## config.mk

```make
export PLATFORM = ihp-sg13g2
export DESIGN_NAME = edge_event_arbiter
export DESIGN_NICKNAME = d
export VERILOG_FILES = /design/src/rtl/edge_event_arbiter.sv
export SDC_FILE = /design/constraint.sdc
export NUM_CORES = 1
export LEC_CHECK = 0
export BUFFER_PORTS_ARGS = -buffer_cell sg13g2_buf_2
export CAP_MARGIN = 20
export CORE_UTILIZATION = 50
export CTS_CLUSTER_DIAMETER = 200
export DETAILED_ROUTE_END_ITERATION = 10
export PLACE_DENSITY = 0.82
export SLEW_MARGIN = 20
export SYNTH_ARGS = -nofsm -noshare
export SYNTH_HDL_FRONTEND = slang
export SYNTH_SLANG_ARGS = --single-unit
```

## constraint.sdc

```tcl
create_clock -name clk -period 1 [get_ports clk]
set_input_delay 0.2 -clock clk [delete_from_list [all_inputs] [get_ports clk]]
set_output_delay 0.2 -clock clk [all_outputs]
set_load 0.01 [all_outputs]
```

## src/rtl/edge_event_arbiter.sv

```systemverilog
// rtl/edge_event_arbiter.sv - per-bit edge detector with one-deep pending events drained round-robin
//
// Purpose:
//   Watches every bit of a synchronised level vector for edges (rising, falling
//   or both, chosen by EDGE_MODE). Each edge becomes a one-deep pending event on
//   its bit; pending events are offered one at a time on a valid/ready port,
//   picked round-robin starting from the bit after the last accepted one.
//
// Ports:
//   clk        in   1      clock, all logic on posedge
//   rst        in   1      synchronous active-high reset
//   sig_in     in   WIDTH  monitored level vector
//   en         in   1      1 = capture new edges, 0 = ignore new edges (still drain)
//   clr_ovf    in   1      clears the sticky overflow flag
//   evt_valid  out  1      event offered
//   evt_ready  in   1      consumer accepts when evt_valid & evt_ready
//   evt_idx    out  IDX_W  bit index of the offered event
//   evt_rise   out  1      1 = rising edge, 0 = falling edge
//   pending    out  WIDTH  per-bit pending flags
//   overflow   out  1      sticky: an edge hit a bit that was already pending

module edge_event_arbiter #(
    parameter  int WIDTH     = 4,
    parameter  int EDGE_MODE = 0,
    localparam int IDX_W     = $clog2(WIDTH)
) (
    input  logic             clk,
    input  logic             rst,
    input  logic [WIDTH-1:0] sig_in,
    input  logic             en,
    input  logic             clr_ovf,
    output logic             evt_valid,
    input  logic             evt_ready,
    output logic [IDX_W-1:0] evt_idx,
    output logic             evt_rise,
    output logic [WIDTH-1:0] pending,
    output logic             overflow
);

    typedef enum logic {
        S_IDLE  = 1'b0,
        S_OFFER = 1'b1
    } state_t;

    state_t           r_state;
    state_t           w_state_nxt;

    logic [WIDTH-1:0] r_sig_prev;
    logic             r_armed;
    logic [WIDTH-1:0] r_pending;
    logic [WIDTH-1:0] r_pend_pol;
    logic [IDX_W-1:0] r_ptr;
    logic             r_evt_valid;
    logic [IDX_W-1:0] r_evt_idx;
    logic             r_evt_rise;
    logic             r_overflow;

    logic [WIDTH-1:0] w_rise;
    logic [WIDTH-1:0] w_fall;
    logic [WIDTH-1:0] w_edge;
    logic             w_accept;
    logic [WIDTH-1:0] w_acc_mask;
    logic [WIDTH-1:0] w_capture;
    logic [WIDTH-1:0] w_drop;
    logic [WIDTH-1:0] w_pending_nxt;
    logic [WIDTH-1:0] w_pend_pol_nxt;
    logic             w_overflow_nxt;

    logic [IDX_W-1:0] w_cand [WIDTH];
    logic [IDX_W-1:0] w_pick_idx;

    logic             w_evt_valid_nxt;
    logic [IDX_W-1:0] w_evt_idx_nxt;
    logic             w_evt_rise_nxt;
    logic [IDX_W-1:0] w_ptr_nxt;

    // Edge detect against the previous sample. Nothing fires until one
    // post-reset sample has been taken, so a vector that is already high
    // when reset releases never looks like an edge.
    assign w_rise = sig_in & ~r_sig_prev & {WIDTH{r_armed}};
    assign w_fall = ~sig_in & r_sig_prev & {WIDTH{r_armed}};

    always_comb begin
        w_edge = '0;
        if (EDGE_MODE == 0) begin
            w_edge = w_rise;
        end else if (EDGE_MODE == 1) begin
            w_edge = w_fall;
        end else begin
            w_edge = w_rise | w_fall;
        end
        w_edge = w_edge & {WIDTH{en}};
    end

    assign w_accept   = (r_state == S_OFFER) && r_evt_valid && evt_ready;
    assign w_acc_mask = w_accept ? (WIDTH'(1) << r_evt_idx) : '0;

    // A bit accepted this cycle counts as free, so a new edge on it is
    // re-captured instead of being reported as an overflow.
    assign w_capture      = w_edge & (~r_pending | w_acc_mask);
    assign w_drop         = w_edge & r_pending & ~w_acc_mask;
    assign w_pending_nxt  = (r_pending & ~w_acc_mask) | w_capture;
    assign w_pend_pol_nxt = (r_pend_pol & ~w_capture) | (w_rise & w_capture);

    // Setting wins over clearing so a drop in the clear cycle is not lost.
    assign w_overflow_nxt = (|w_drop) ? 1'b1 : (clr_ovf ? 1'b0 : r_overflow);

    // Round-robin search: candidate k is bit (ptr + k) mod WIDTH. Scanning
    // from the far end lets the nearest pending candidate win.
    always_comb begin
        for (int k = 0; k < WIDTH; k++) begin
            w_cand[k] = IDX_W'((int'(r_ptr) + k) % WIDTH);
        end
        w_pick_idx = r_ptr;
        for (int k = WIDTH - 1; k >= 0; k--) begin
            if (r_pending[w_cand[k]]) begin
                w_pick_idx = w_cand[k];
            end
        end
    end

    always_comb begin
        w_state_nxt     = r_state;
        w_evt_valid_nxt = r_evt_valid;
        w_evt_idx_nxt   = r_evt_idx;
        w_evt_rise_nxt  = r_evt_rise;
        w_ptr_nxt       = r_ptr;
        case (r_state)
            S_IDLE: begin
                if (|r_pending) begin
                    w_evt_valid_nxt = 1'b1;
                    w_evt_idx_nxt   = w_pick_idx;
                    w_evt_rise_nxt  = r_pend_pol[w_pick_idx];
                    w_state_nxt     = S_OFFER;
                end
            end
            S_OFFER: begin
                if (w_accept) begin
                    w_evt_valid_nxt = 1'b0;
                    w_ptr_nxt       = (r_evt_idx == IDX_W'(WIDTH - 1)) ? '0
                                                                       : r_evt_idx + IDX_W'(1);
                    w_state_nxt     = S_IDLE;
                end
            end
            default: begin
                w_state_nxt     = S_IDLE;
                w_evt_valid_nxt = 1'b0;
            end
        endcase
    end

    always_ff @(posedge clk) begin
        if (rst) begin
            r_state     <= S_IDLE;
            r_sig_prev  <= '0;
            r_armed     <= 1'b0;
            r_pending   <= '0;
            r_pend_pol  <= '0;
            r_ptr       <= '0;
            r_evt_valid <= 1'b0;
            r_evt_idx   <= '0;
            r_evt_rise  <= 1'b0;
            r_overflow  <= 1'b0;
        end else begin
            r_state     <= w_state_nxt;
            r_sig_prev  <= sig_in;
            r_armed     <= 1'b1;
            r_pending   <= w_pending_nxt;
            r_pend_pol  <= w_pend_pol_nxt;
            r_ptr       <= w_ptr_nxt;
            r_evt_valid <= w_evt_valid_nxt;
            r_evt_idx   <= w_evt_idx_nxt;
            r_evt_rise  <= w_evt_rise_nxt;
            r_overflow  <= w_overflow_nxt;
        end
    end

    assign evt_valid = r_evt_valid;
    assign evt_idx   = r_evt_idx;
    assign evt_rise  = r_evt_rise;
    assign pending   = r_pending;
    assign overflow  = r_overflow;

endmodule

```

# Yosys cells after proc, flatten, opt, wreduce, memory -nomap -nowiden
# Index checks and enable logic that the tools add are counted.
[totals]
in_bits = 9
elab_cells = 73
output_inout_bits = 9
register_bits = 21
[classes]
add_sub_neg = 4
muxes = 25
n_bitwise = 17
n_shift = 1
n_lt_le_gt_ge = 5
n_reduce_logical = 8
n_eq_ne = 3
[ops]
columns = ["cell", "count"]
rows = [
  ["4-bit AND", 9],
  ["4-bit inverter", 4],
  ["2-bit by 3-bit less-than comparator with 1-bit output, second input constant", 5],
  ["1-bit two-way mux", 12],
  ["4-bit bitwise OR", 3],
  ["1-bit binary-select mux with 2-bit select", 5],
  ["2-bit two-way mux", 5],
  ["4-bit OR reduction", 2],
  ["2-bit AND reduction", 3],
  ["2-bit by 1-bit adder with 2-bit output, second input constant", 2],
  ["2-bit adder, second input constant", 2],
  ["4-bit two-way mux", 1],
  ["1-bit one-hot mux with 2 select lines", 2],
  ["1-bit by 2-bit << shifter with 4-bit output, first input constant", 1],
  ["2-bit equality test, second input constant", 1],
  ["1-bit logical AND", 2],
  ["2-bit by 1-bit != test with 1-bit output, second input constant", 1],
  ["2-bit != test, second input constant", 1],
  ["2-bit nonzero test", 1],
  ["1-bit inverter", 1],
]

# Longest topological paths before layout
# Gate-level depths: netlist of the first run.
[logic_depth]
depth_word = 9
ltp_mapped = 6
ltp_nobuf = 5

# Worst setup path before layout of the first run
# Ideal clock, no wire load.
[synth_timing]
kind = "flip-flop to flip-flop"
from = "reg r_pending[3], in the netlist pending[3]"
to = "reg r_evt_rise, in the netlist evt_rise"
n_path_buf = 0
required_ns = 0.884
stages_incl_launch_ff = 6
setup_time_ns = 0.116
slack_ns = 0.050
arrival_ns = 0.834
synth_period_minus_slack_ns = 0.950
cell_sequence = "dfrbpq_1 or3_1 and4_1 o21ai_1 a221oi_1 or3_1"
[synth_via]
elab_chain_len = 8
word_cells_on_any_way = 16
classes_between = "14 x mux; 2 x reduce/logical"
[synth_rtl]
columns = ["element", "line", "source"]
rows = [
  ["start: declaration", "50", "logic [WIDTH-1:0] r_pending;"],
  ["start signal: assignment", "168", "r_pending <= w_pending_nxt;"],
  ["1-bit binary-select mux with 2-bit select", "116", "if (r_pending[w_cand[k]]) begin"],
  ["1-bit two-way mux (not written as such)", "116", ""],
  ["2-bit two-way mux (4 in series)", "116", ""],
  ["1-bit binary-select mux with 2-bit select", "133", "w_evt_rise_nxt = r_pend_pol[w_pick_idx];"],
  ["1-bit two-way mux (not written as such)", "133", ""],
  ["end signal: assignment", "173", "r_evt_rise <= w_evt_rise_nxt;"],
  ["end: declaration", "55", "logic r_evt_rise;"],
]
# Several ways; a longest one is shown, not always the timed one. The select of a mux whose other input is x is not followed.
# A chain may end at the register's enable or synchronous reset.

# Final worst setup path of the first run
# Ends and elaborated chain as after synthesis.

==> results of run 1 <==
==> worst reg2reg max path, stage delays in order (launching register included) <==
cell,delay (ps)
dfrbpq_2,230
or3_1,110
and4_1,190
o21ai_1,70
a221oi_1,170
or3_1,110
==> stage by stage <==
step	cells	cell area, sq um	setup WS (ps)	TNS [ps]	hold slack [ps]
global placement	168	2320	15.5	0	281
finish	184	2510	13.2	0	167
CTS	176	2390	1.43	0	160
global route	184	2510	-55.0	-131	143
floorplan	141	2100	50.5	0	259
detailed placement	168	2320	5.30	0	277
==> synthesized netlist by cell type, drive strengths merged <==
cell and count:
dfrbpq 21, nor4 2, or2 1, nor3 5
nand2 5, nand3b 6, and3 2, nor2 12
nand2b 7, buf 3, and2 1, o21ai 10
a21oi 13, a21o 4, a221oi 1, nand4 3
nand3 6, or3 2, and4 1, tiehi 1
inv 10, nor2b 5
==> cells in the final DEF, fill, tap and decap left out, types with 2 or more instances in the layout <==
master	count
o21ai_1	10
nor2b_1	5
nand3_1	6
a21oi_1	11
nor4_2	2
buf_2	23
nand4_1	3
or3_1	2
nand3b_1	6
tiehi	21
nor2_1	11
nand2_1	4
nand2b_1	6
dfrbpq_2	9
a21o_1	4
dfrbpq_1	12
inv_1	12
buf_1	19
a21oi_2	2
nor3_1	5
and3_1	2
==> registers in the layout, indices dropped and copies added (netlist names) <==
signal / flops
r_pend_pol: 4
evt_idx: 2
evt_valid: 1
r_state: 1
r_sig_prev: 4
r_armed: 1
evt_rise: 1
pending: 4
r_ptr: 2
overflow: 1
==> final cells by class <==
class,instances,share of cell area
timing repair buffer,38,0.130
sequential,21,0.417
multi-input combinational,86,0.345
clock buffer,5,0.0181
inverter,10,0.0224
clock inverter,3,0.00652
tie,21,0.0608
==> final timing paths <==
kind | end | slack [ps] | cells past startpoint
worst max register to register | evt_rise$_SDFFE_PP0P_ | 10 | 5
worst min register to register | r_pend_pol[3]$_SDFF_PP0_ | 290 | 2
worst min-delay path | r_sig_prev[2]$_SDFF_PP0_ | 170 | 2
worst max-delay path | evt_rise$_SDFFE_PP0P_ | 10 | 5
==> where the power goes <==
group          internal, W  switching, W
Clock             0.000109      0.000174
Combinational    0.0000820     0.0000984
Sequential         0.00118     0.0000248
Total              0.00137      0.000297
==> layer usage <==
layer   up-vias  GRT usage  part of all wire
Metal1      537          -                 -
Metal2      429      0.155              0.52
Metal3       58     0.0808              0.39
Metal4        0    0.00158             0.086
Metal5        -          0                 0
==> cell families (layout without fill, tap and decap cells) <==
logic type,count (synthesis),after routing
DFF,21,21
buffers and inverters,13,56
other,1,21
and+or+nand+nor,58,58
AOI/OAI and AO/OA,28,28
==> repair_timing <==
item,CTS,global route
pin swaps,1,11
setup endpoints to repair,1,8
setup buffers,0,8
gates cloned,0,0
resized for setup,4,14
==> metrics.md, run 1 <==
| Metric | Value |
|---|---|
| Flops & latches, synth | 21 |
| Hold/Removal Path Class | input port to register |
| Pre-antenna DRT Iters | 4 |
| Outcome | complete, no violations |
| Final Slew Violations | 0 |
| XOR/XNOR share of the synthesized area | 0 |
| Achievable frequency | 1.01 GHz |
| Multi-input gate area | 865 sq um |
| Worst slew pin tran | 184 ps |
| Slew Limit Headroom | 0.927 |
| Initial DRC Count | 124 |
| Power Dens Cells | 667 mW/mm^2 |
| Initial antenna violation count | 0 |
| WL/cell | 20.4 um |
| CTS Hold Bufs | 0 |
| Worst VDD drop | 12800 uV |
| Global route overflow | 0 |
| Nets | 192 |
| Die X | 97.6 um |
| PortBufs | 17 |
| Vert. Die Dim | 97.6 um |
| Mapped Avg Cell Area | 16.2 sq um |
| Post-detail-place hpwl | 2860 um |
| Metal3 WL | 1470 um |
| Tap Cells | 0 |
| Hold Crit Start | sig_in[2] |
| Clk pin slew, worst setup/hold paths | 60 ps |
| Global-route wire length before repair | 5910 um |
| Synthesis Warnings | 1 |
| Post-synthesis simple-gate area fraction | 0.284 |
| Share of the synthesized area in the top cell type | 0.525 |
| Compound-Gate Fraction of Synth Area | 0.140 |
| Worst path max stage delay | 230 ps |
| Fin util | 0.669 |
| Final min period | 987 ps |
| Largest net degree at the start of global routing | 9 |
| Critical path, cell by cell | or3_1, and4_1, o21ai_1, a221oi_1, or3_1 |
| Crit-path leading delay family | simple AND/OR/NAND/NOR gates |
| Crit path buf inv count | 0 |
| CTS Sinks | 21 |
| Max Cap Viol | 0 |
| Row cnt | 16 |
| Synth area leaders | dfrbpq_1 (53%), a21oi_1 (6.0%), o21ai_1 (4.6%), nor2_1 (4.4%), nand3b_1 (3.9%) |
| Post-synthesis cell count | 121 |
| WL Metal2 | 1960 um |
| Detailed Route WL | 3760 um |
| Worst r2r src | pending[3]$_SDFF_PP0_ |
| Startpoint types | register |
| Final Hold Vio Count | 0 |
| Seq/Total Area, Yosys | 0.525 |
| Vias in the first global route | 1022 |
| Area of the core | 0.00374 sq mm |
| CTS root buffer | buf_2 |
| Final worst path period share | 0.987 |
| CTS tree | done |
| TritonCTS buffer count | 5 |
| Largest family of logic cells by synthesized area | simple AND/OR/NAND/NOR gates |
| Max-fanout violation count | 0 |
| Lkg Pwr | 86.2 nW |
| Worst Skew | 3.41 ps |
| Area leader, netlist | dfrbpq_1 |
| Worst Path Arrival | 1060 ps |
| Power Total | 0.00167 W |
| Vias per inst | 5.57 |
| Residual DRC count | 0 |
| Remaining antenna violation count after routing | 0 |
| Filler cells | 200 |
| Mux cell area share after synthesis | 0 |
| Gpl congestion | 0.473 |
| Die area | 0.00953 sq mm |
| RSZ-0062 raised after global routing | true |
| FF+latch area | 0.00105 sq mm |
| Worst-skew pair later-pin latency | 190 ps |
| Count of cell types in the netlist | 24 |
| IO Pins | 18 |
| N_diodes | 0 |
| Total track usage | 0.0568 |
| Synth Cell Area | 0.00196 sq mm |
| Final setup viols | 0 |
| Largest fanout on the critical path | 4 |
| Critical Path Sink Type | register |
| H-tree levels | 2 |
| WS Path Type | register to register |
| Critical Path Source | pending[3]$_SDFF_PP0_ |
| Metal4 wire length | 323 um |
| CP most frequent cell | or3_1 |
| Critical path required time | 1070 ps |
| Vias | 1024 |
| Initial core utilization | 0.523 |
| Share of layout cells above drive strength 1 | 0.223 |
| Area grow syn2layout | 27.9% |
| CP max-delay cell | dfrbpq_2 |
| Longest Clk Path Bufs | 2 |
No activity file was read; power rests on OpenSTA's default activity.
==> run 2, diff against run 1 <==
--- a/config.mk
+++ b/config.mk
@@ -13,2 +13,3 @@
 export PLACE_DENSITY = 0.82
+export REMOVE_ABC_BUFFERS = 1
 export SLEW_MARGIN = 20
==> constraint.sdc (replaced) <==
create_clock -name clk -period 1 [get_ports clk]
set_input_delay 0.1 -clock clk [delete_from_list [all_inputs] [get_ports clk]]
set_output_delay 0.1 -clock clk [all_outputs]
set_load 0.01 [all_outputs]
==> metrics.md, run 2 (synthesis results as in run 1) <==
| Metric | Value |
|---|---|
| H-tree levels | 2 (unchanged) |
| Commonest non-fill, non-tap cell in the layout | buf_1 |
| Max Cap Viol | 0 (unchanged) |
| Final setup viols | 1 (+1) |
| Int Power | 0.00138 W (about the same) |
| Vias per inst | 5.58 (+0.29%) |
| Area of the core | 0.00374 sq mm (unchanged) |
| Worst-skew pair later-pin latency | 200 ps (about the same) |
| Worst Path Arrival | 1100 ps (+40 ps) |
| Share of layout cells above drive strength 1 | 0.204 (-0.0186) |
| N_diodes | 0 (unchanged) |
| Gpl congestion | 0.471 (-0.61%) |
| Largest net degree at the start of global routing | 9 (unchanged) |
| Lkg Pwr | 82.7 nW (-4.0%) |
| CTS Sinks | 21 (unchanged) |
| Nets | 199 (+3.6%) |
| RSZ-0062 raised after global routing | true |
| Register share of total power | 0.711 (-0.012) |
| Worst Setup Slack, final | -16.0 ps (-29.2 ps) |
| Vias | 1066 (+4.1%) |
| Slew Limit Headroom | 0.912 (-0.0143) |
| NetSw | 0.000316 W (+6.1%) |
| Clock power frac | 0.175 (+0.006) |
| Outcome | complete, but fails checks |
| Hold Crit Start | sig_in[0] |
| Crit path buf inv count | 2 (+2) |
| Worst r2r dst | evt_idx[1]$_SDFFE_PP0P_ |
| Worst VDD drop | 5070 uV (-60%) |
| Vias in the first global route | 1055 (+3.2%) |
| PortBufs | 17 (unchanged) |
| Achievable frequency | 0.984 GHz (-2.9%) |
| Critical path required time | 1080 ps (about the same) |
| WHS Path Cells | 2 (unchanged) |
| Area grow syn2layout | 29.6% |
| Die X | 97.6 um (unchanged) |
| TritonCTS buffer count | 5 (unchanged) |
| Largest fanout on the critical path | 4 (unchanged) |
| Initial core utilization | 0.523 (unchanged) |
| Fin Hold WS | 46.5 ps (-121 ps) |
| Global route overflow | 0 (unchanged) |
| Die area | 0.00953 sq mm (unchanged) |
| Final Slew Violations | 0 (unchanged) |
| Global-route wire length before repair | 5920 um (+0.12%) |
| Vert. Die Dim | 97.6 um (unchanged) |
| FF-to-FF setup slack | -20 ps (-30 ps) |
| Hold/Removal Path Class | input port to register |
| Remaining antenna violation count after routing | 0 (unchanged) |
| Final worst path period share | 1.02 (+0.0292) |
| Worst reg2reg path depth | 6 (+1) |
| Residual DRC count | 0 (unchanged) |
| Switching Share | 0.187 (+0.00877) |
| Max-fanout violation count | 0 (unchanged) |
| Critical path, cell by cell | buf_1, nor4_2, nor2_2, buf_1, o21ai_1, a21oi_1 |
| Pre-antenna DRT Iters | 4 (unchanged) |
| CTS root buffer | buf_2 |
| Pre-CTS setup slack | 2.64 ps (-2.65 ps) |
| Clk pin slew, worst setup/hold paths | 70 ps (about the same) |
| Detailed Route WL | 3930 um (+4.6%) |
| IO Pins | 18 (unchanged) |
| Tap Cells | 0 (unchanged) |
| Initial antenna violation count | 0 (unchanged) |
| Worst slew pin tran | 220 ps (+35.9 ps) |
| Hold endpoint | r_sig_prev[0]$_SDFF_PP0_ |
| Startpoint types | register |
| CP max-delay cell | nor4_2 |
| CP most frequent cell | buf_1 |
| Final min period | 1020 ps (+29.2 ps) |
| Fin Setup TNS | -16.0 ps (-16.0 ps) |
| Final Hold Vio Count | 0 (unchanged) |
| Longest Clk Path Bufs | 2 (unchanged) |
| WL/cell | 20.6 um (+0.77%) |
| Worst Skew | 6.80 ps (+3.39 ps) |
| Critical Path Sink Type | register |
| Crit-path leading delay family | simple AND/OR/NAND/NOR gates |
| Failing checks | negative setup slack |
| CTS tree | done |
| Power Dens Cells | 666 mW/mm^2 (-0.22%) |
| Filler cells | 201 (+0.50%) |
| Post-detail-place hpwl | 2830 um (-0.94%) |
| Initial DRC Count | 104 (-16%) |
| Total track usage | 0.0582 (+0.00135) |
| Worst path max stage delay | 220 ps (about the same) |
| Logic pwr share | 0.114 (+0.006) |
| Most frequent cells in the layout | buf_1 (26), buf_2 (24), tiehi (21) |
| CTS Hold Bufs | 0 (unchanged) |
| Worst r2r src | pending[3]$_SDFF_PP0_ |
| WS Path Type | register to register |
| Row cnt | 16 (unchanged) |
## run 2: cell types whose count changed in the layout (fill, tap and decap cells not counted), sizes merged
cell / previous run / this run
buf: 43 / 50
## run 2: worst max-delay path by stage
stage,startpoint,endpoint,slack [ps],cells past startpoint
floorplan,pending[3]$_SDFF_PP0_,evt_rise$_SDFFE_PP0P_,50,5
global placement,pending[3]$_SDFF_PP0_,evt_rise$_SDFFE_PP0P_,30,5
detailed placement,pending[2]$_SDFF_PP0_,evt_rise$_SDFFE_PP0P_,3,6
CTS,pending[0]$_SDFF_PP0_,evt_rise$_SDFFE_PP0P_,3,5
global route,pending[0]$_SDFF_PP0_,evt_rise$_SDFFE_PP0P_,-70,5
finish,pending[3]$_SDFF_PP0_,evt_idx[1]$_SDFFE_PP0P_,-20,6
## run 2: final cells by class
class / instances / area, sq um / area share
multi-input cells: 86 / 867 / 0.341
repair buffers: 45 / 361 / 0.142
tie cells: 21 / 152 / 0.0600
inverters: 10 / 56.2 / 0.0221
clock inverters: 3 / 16.3 / 0.00643
clock buffers: 5 / 45.4 / 0.0179
flip-flops and latches: 21 / 1040 / 0.410
## run 2: what timing repair did
item | in CTS | in global routing
setup buffers | 0 | 11
gates resized for setup | 3 | 13
pin swaps | 0 | 10
setup endpoints to repair | 1 | 6
## run 2: power by group through the flow
stage / logic (W) / clock network, W / registers [W]
final: 0.000193 / 0.000295 / 0.00120
after global routing: 0.000213 / 0.000336 / 0.00120
after detailed placement: 0.000166 / 0 / 0.00122
after floorplan: 0.0000866 / 0 / 0.00122
after global placement: 0.000160 / 0 / 0.00122
after CTS: 0.000167 / 0.000300 / 0.00120
## run 2: metrics by stage
stage	cells	cell area [sq um]	utilization	power [W]
2_1_floorplan	138	2070	-	0.00131
3_3_place_gp	172	2340	0.626	0.00138
3_5_place_dp	172	2340	0.626	0.00138
4_1_cts	180	2410	0.645	0.00167
5_1_grt	191	2540	0.678	0.00175
6_report	191	2540	0.678	0.00169
## run 2: layer usage
metal,routed length [um],global-route usage
Metal3,1480,0.0770
Metal4,237,0.00210
Metal5,6,0
Metal2,2210,0.166
==> run 3, diff against run 2 <==
GPL_TIMING_DRIVEN = 0   (was not set)
==> metrics.md, run 3 (synthesis results as in run 1) <==
| Metric | Value |
|---|---|
| Max-fanout violation count | 0 (unchanged) |
| Hold endpoint | r_sig_prev[2]$_SDFF_PP0_ |
| Final min period | 1050 ps (+30.8 ps) |
| Commonest non-fill, non-tap cell in the layout | buf_2 |
| Failing checks | negative setup slack |
| Share of layout cells above drive strength 1 | 0.210 (+0.00549) |
| CTS tree | done |
| Final Hold Vio Count | 0 (unchanged) |
| Worst-skew pair later-pin latency | 200 ps (about the same) |
| Initial DRC Count | 133 (+28%) |
| WL/cell | 20.2 um (-1.7%) |
| Final setup viols | 3 (+2) |
| Initial antenna violation count | 0 (unchanged) |
| Detailed Route WL | 3760 um (-4.3%) |
| PortBufs | 17 (unchanged) |
| Pre-CTS setup slack | -98.1 ps (-101 ps) |
| Row cnt | 16 (unchanged) |
| Critical Path Sink Type | register |
| Initial core utilization | 0.523 (unchanged) |
| Fin Setup TNS | -65.1 ps (-49.1 ps) |
| Clk pin slew, worst setup/hold paths | 70 ps (about the same) |
| WHS Path Cells | 2 (unchanged) |
| Cell Count, Final, Fillers Out | 186 (-2.6%) |
| Vias per inst | 5.65 (+1.1%) |
| Gpl congestion | 0.455 (-3.4%) |
| Global-route wire length before repair | 5790 um (-2.2%) |
| Die X | 97.6 um (unchanged) |
| Worst Setup Slack, final | -46.8 ps (-30.8 ps) |
| Area grow syn2layout | 28.1% |
| Final Slew Violations | 0 (unchanged) |
| Post-detail-place hpwl | 2620 um (-7.6%) |
| RSZ-0062 raised after global routing | true |
| Largest net degree at the start of global routing | 9 (unchanged) |
| Hold Crit Start | sig_in[2] |
| Global route overflow | 0 (unchanged) |
| Outcome | complete, but fails checks |
| FF-to-FF setup slack | -50 ps (-30 ps) |
| Remaining antenna violation count after routing | 0 (unchanged) |
| Worst r2r src | r_state$_SDFF_PP0_ |
| Pre-antenna DRT Iters | 4 (unchanged) |
| Placed cell count | 160 (-7.0%) |
| Hold/Removal Path Class | input port to register |
| CTS Sinks | 21 (unchanged) |
| Slew Limit Headroom | 0.924 (+0.0113) |
| Worst r2r dst | overflow$_SDFFE_PP0P_ |
| IO Pins | 18 (unchanged) |
| CTS root buffer | buf_2 |
| Nets | 194 (-2.5%) |
| Max Cap Viol | 0 (unchanged) |
| Vias in the first global route | 963 (-8.7%) |
| Lkg Pwr | 87.4 nW (+5.7%) |
| Worst Path Arrival | 1130 ps (+30 ps) |
| Vert. Die Dim | 97.6 um (unchanged) |
| N_diodes | 0 (unchanged) |
| Area of the core | 0.00374 sq mm (unchanged) |
| Worst Skew | 5.41 ps (-1.39 ps) |
| Longest Clk Path Bufs | 2 (unchanged) |
| Total track usage | 0.0579 (-0.000337) |
| Residual DRC count | 0 (unchanged) |
| Startpoint types | register |
| Final worst path period share | 1.05 (+0.0308) |
| Die area | 0.00953 sq mm (unchanged) |
| Achievable frequency | 0.955 GHz (-2.9%) |
| Worst VDD drop | 6700 uV (+32%) |
| TritonCTS buffer count | 5 (unchanged) |
| CTS Hold Bufs | 0 (unchanged) |
| WS Path Type | register to register |
| Vias | 1050 (-1.5%) |
| Power Total | 0.00169 W (-0.20%) |
| Most frequent cells in the layout | buf_2 (25), tiehi (21), buf_1 (19) |
| Worst slew pin tran | 191 ps (-28.3 ps) |
| Worst reg2reg path depth | 7 (+1) |
| H-tree levels | 2 (unchanged) |
| Largest fanout on the critical path | 6 (+2) |
| Power Dens Cells | 672 mW/mm^2 (+0.95%) |
| Critical path required time | 1090 ps (about the same) |
| Tap Cells | 0 (unchanged) |
| Fin Hold WS | 48.6 ps (+2.02 ps) |
run 3: critical path, stage by stage (launching register included):
cell and delay (ps):
dfrbpq_2 210, buf_8 80, nand4_1 170, o21ai_1 130
buf_2 110, o21ai_1 70, nor4_1 110, nor2_1 50
run 3: how the worst max path moves through the flow:
stage	slack (ps)	cells after the start	end	startpoint
finish	-50	7	overflow$_SDFFE_PP0P_	r_state$_SDFF_PP0_
global route	-130	7	overflow$_SDFFE_PP0P_	r_state$_SDFF_PP0_
CTS	3	5	evt_rise$_SDFFE_PP0P_	r_ptr[1]$_SDFFE_PP0P_
detailed placement	-100	6	overflow$_SDFFE_PP0P_	r_state$_SDFF_PP0_
global placement	-30	5	overflow$_SDFFE_PP0P_	r_state$_SDFF_PP0_
floorplan	50	5	evt_rise$_SDFFE_PP0P_	pending[3]$_SDFF_PP0_
run 3: what timing repair did:
item                       4_1_cts  5_1_grt
pin swaps                        6        8
setup endpoints to repair        3        5
setup buffers                    9        9
cloned                           0        0
gates resized for setup          8        7
run 3: area by class of cell:
cell class	count	area, sq um
fillers	191	1230
flip-flops and latches	21	1040
multi-input cells	86	860
repair buffers	40	343
tie cells	21	152
inverters	10	54.4
clock buffers	5	45.4
clock inverters	3	16.3
run 3: metal layers:
metal   up-vias  GRT usage  routed length (um)
Metal5        -          0                   0
Metal3       45     0.0812                1500
Metal1      542          -                   -
Metal2      463      0.158                1990
Metal4        0    0.00316                 273
run 3: power by group:
| group | switching (W) | internal [W] | total (W) |
|---|---|---|---|
| clock network | 0.000184 | 0.000109 | 0.000293 |
| logic | 0.000103 | 0.0000880 | 0.000191 |
| registers | 0.0000238 | 0.00118 | 0.00120 |
run 3: per-stage QoR:
step	cell area [sq um]	util
finish	2510	0.671
global placement	2220	0.593
global route	2510	0.671
detailed placement	2260	0.603
CTS	2410	0.645
floorplan	2070	-
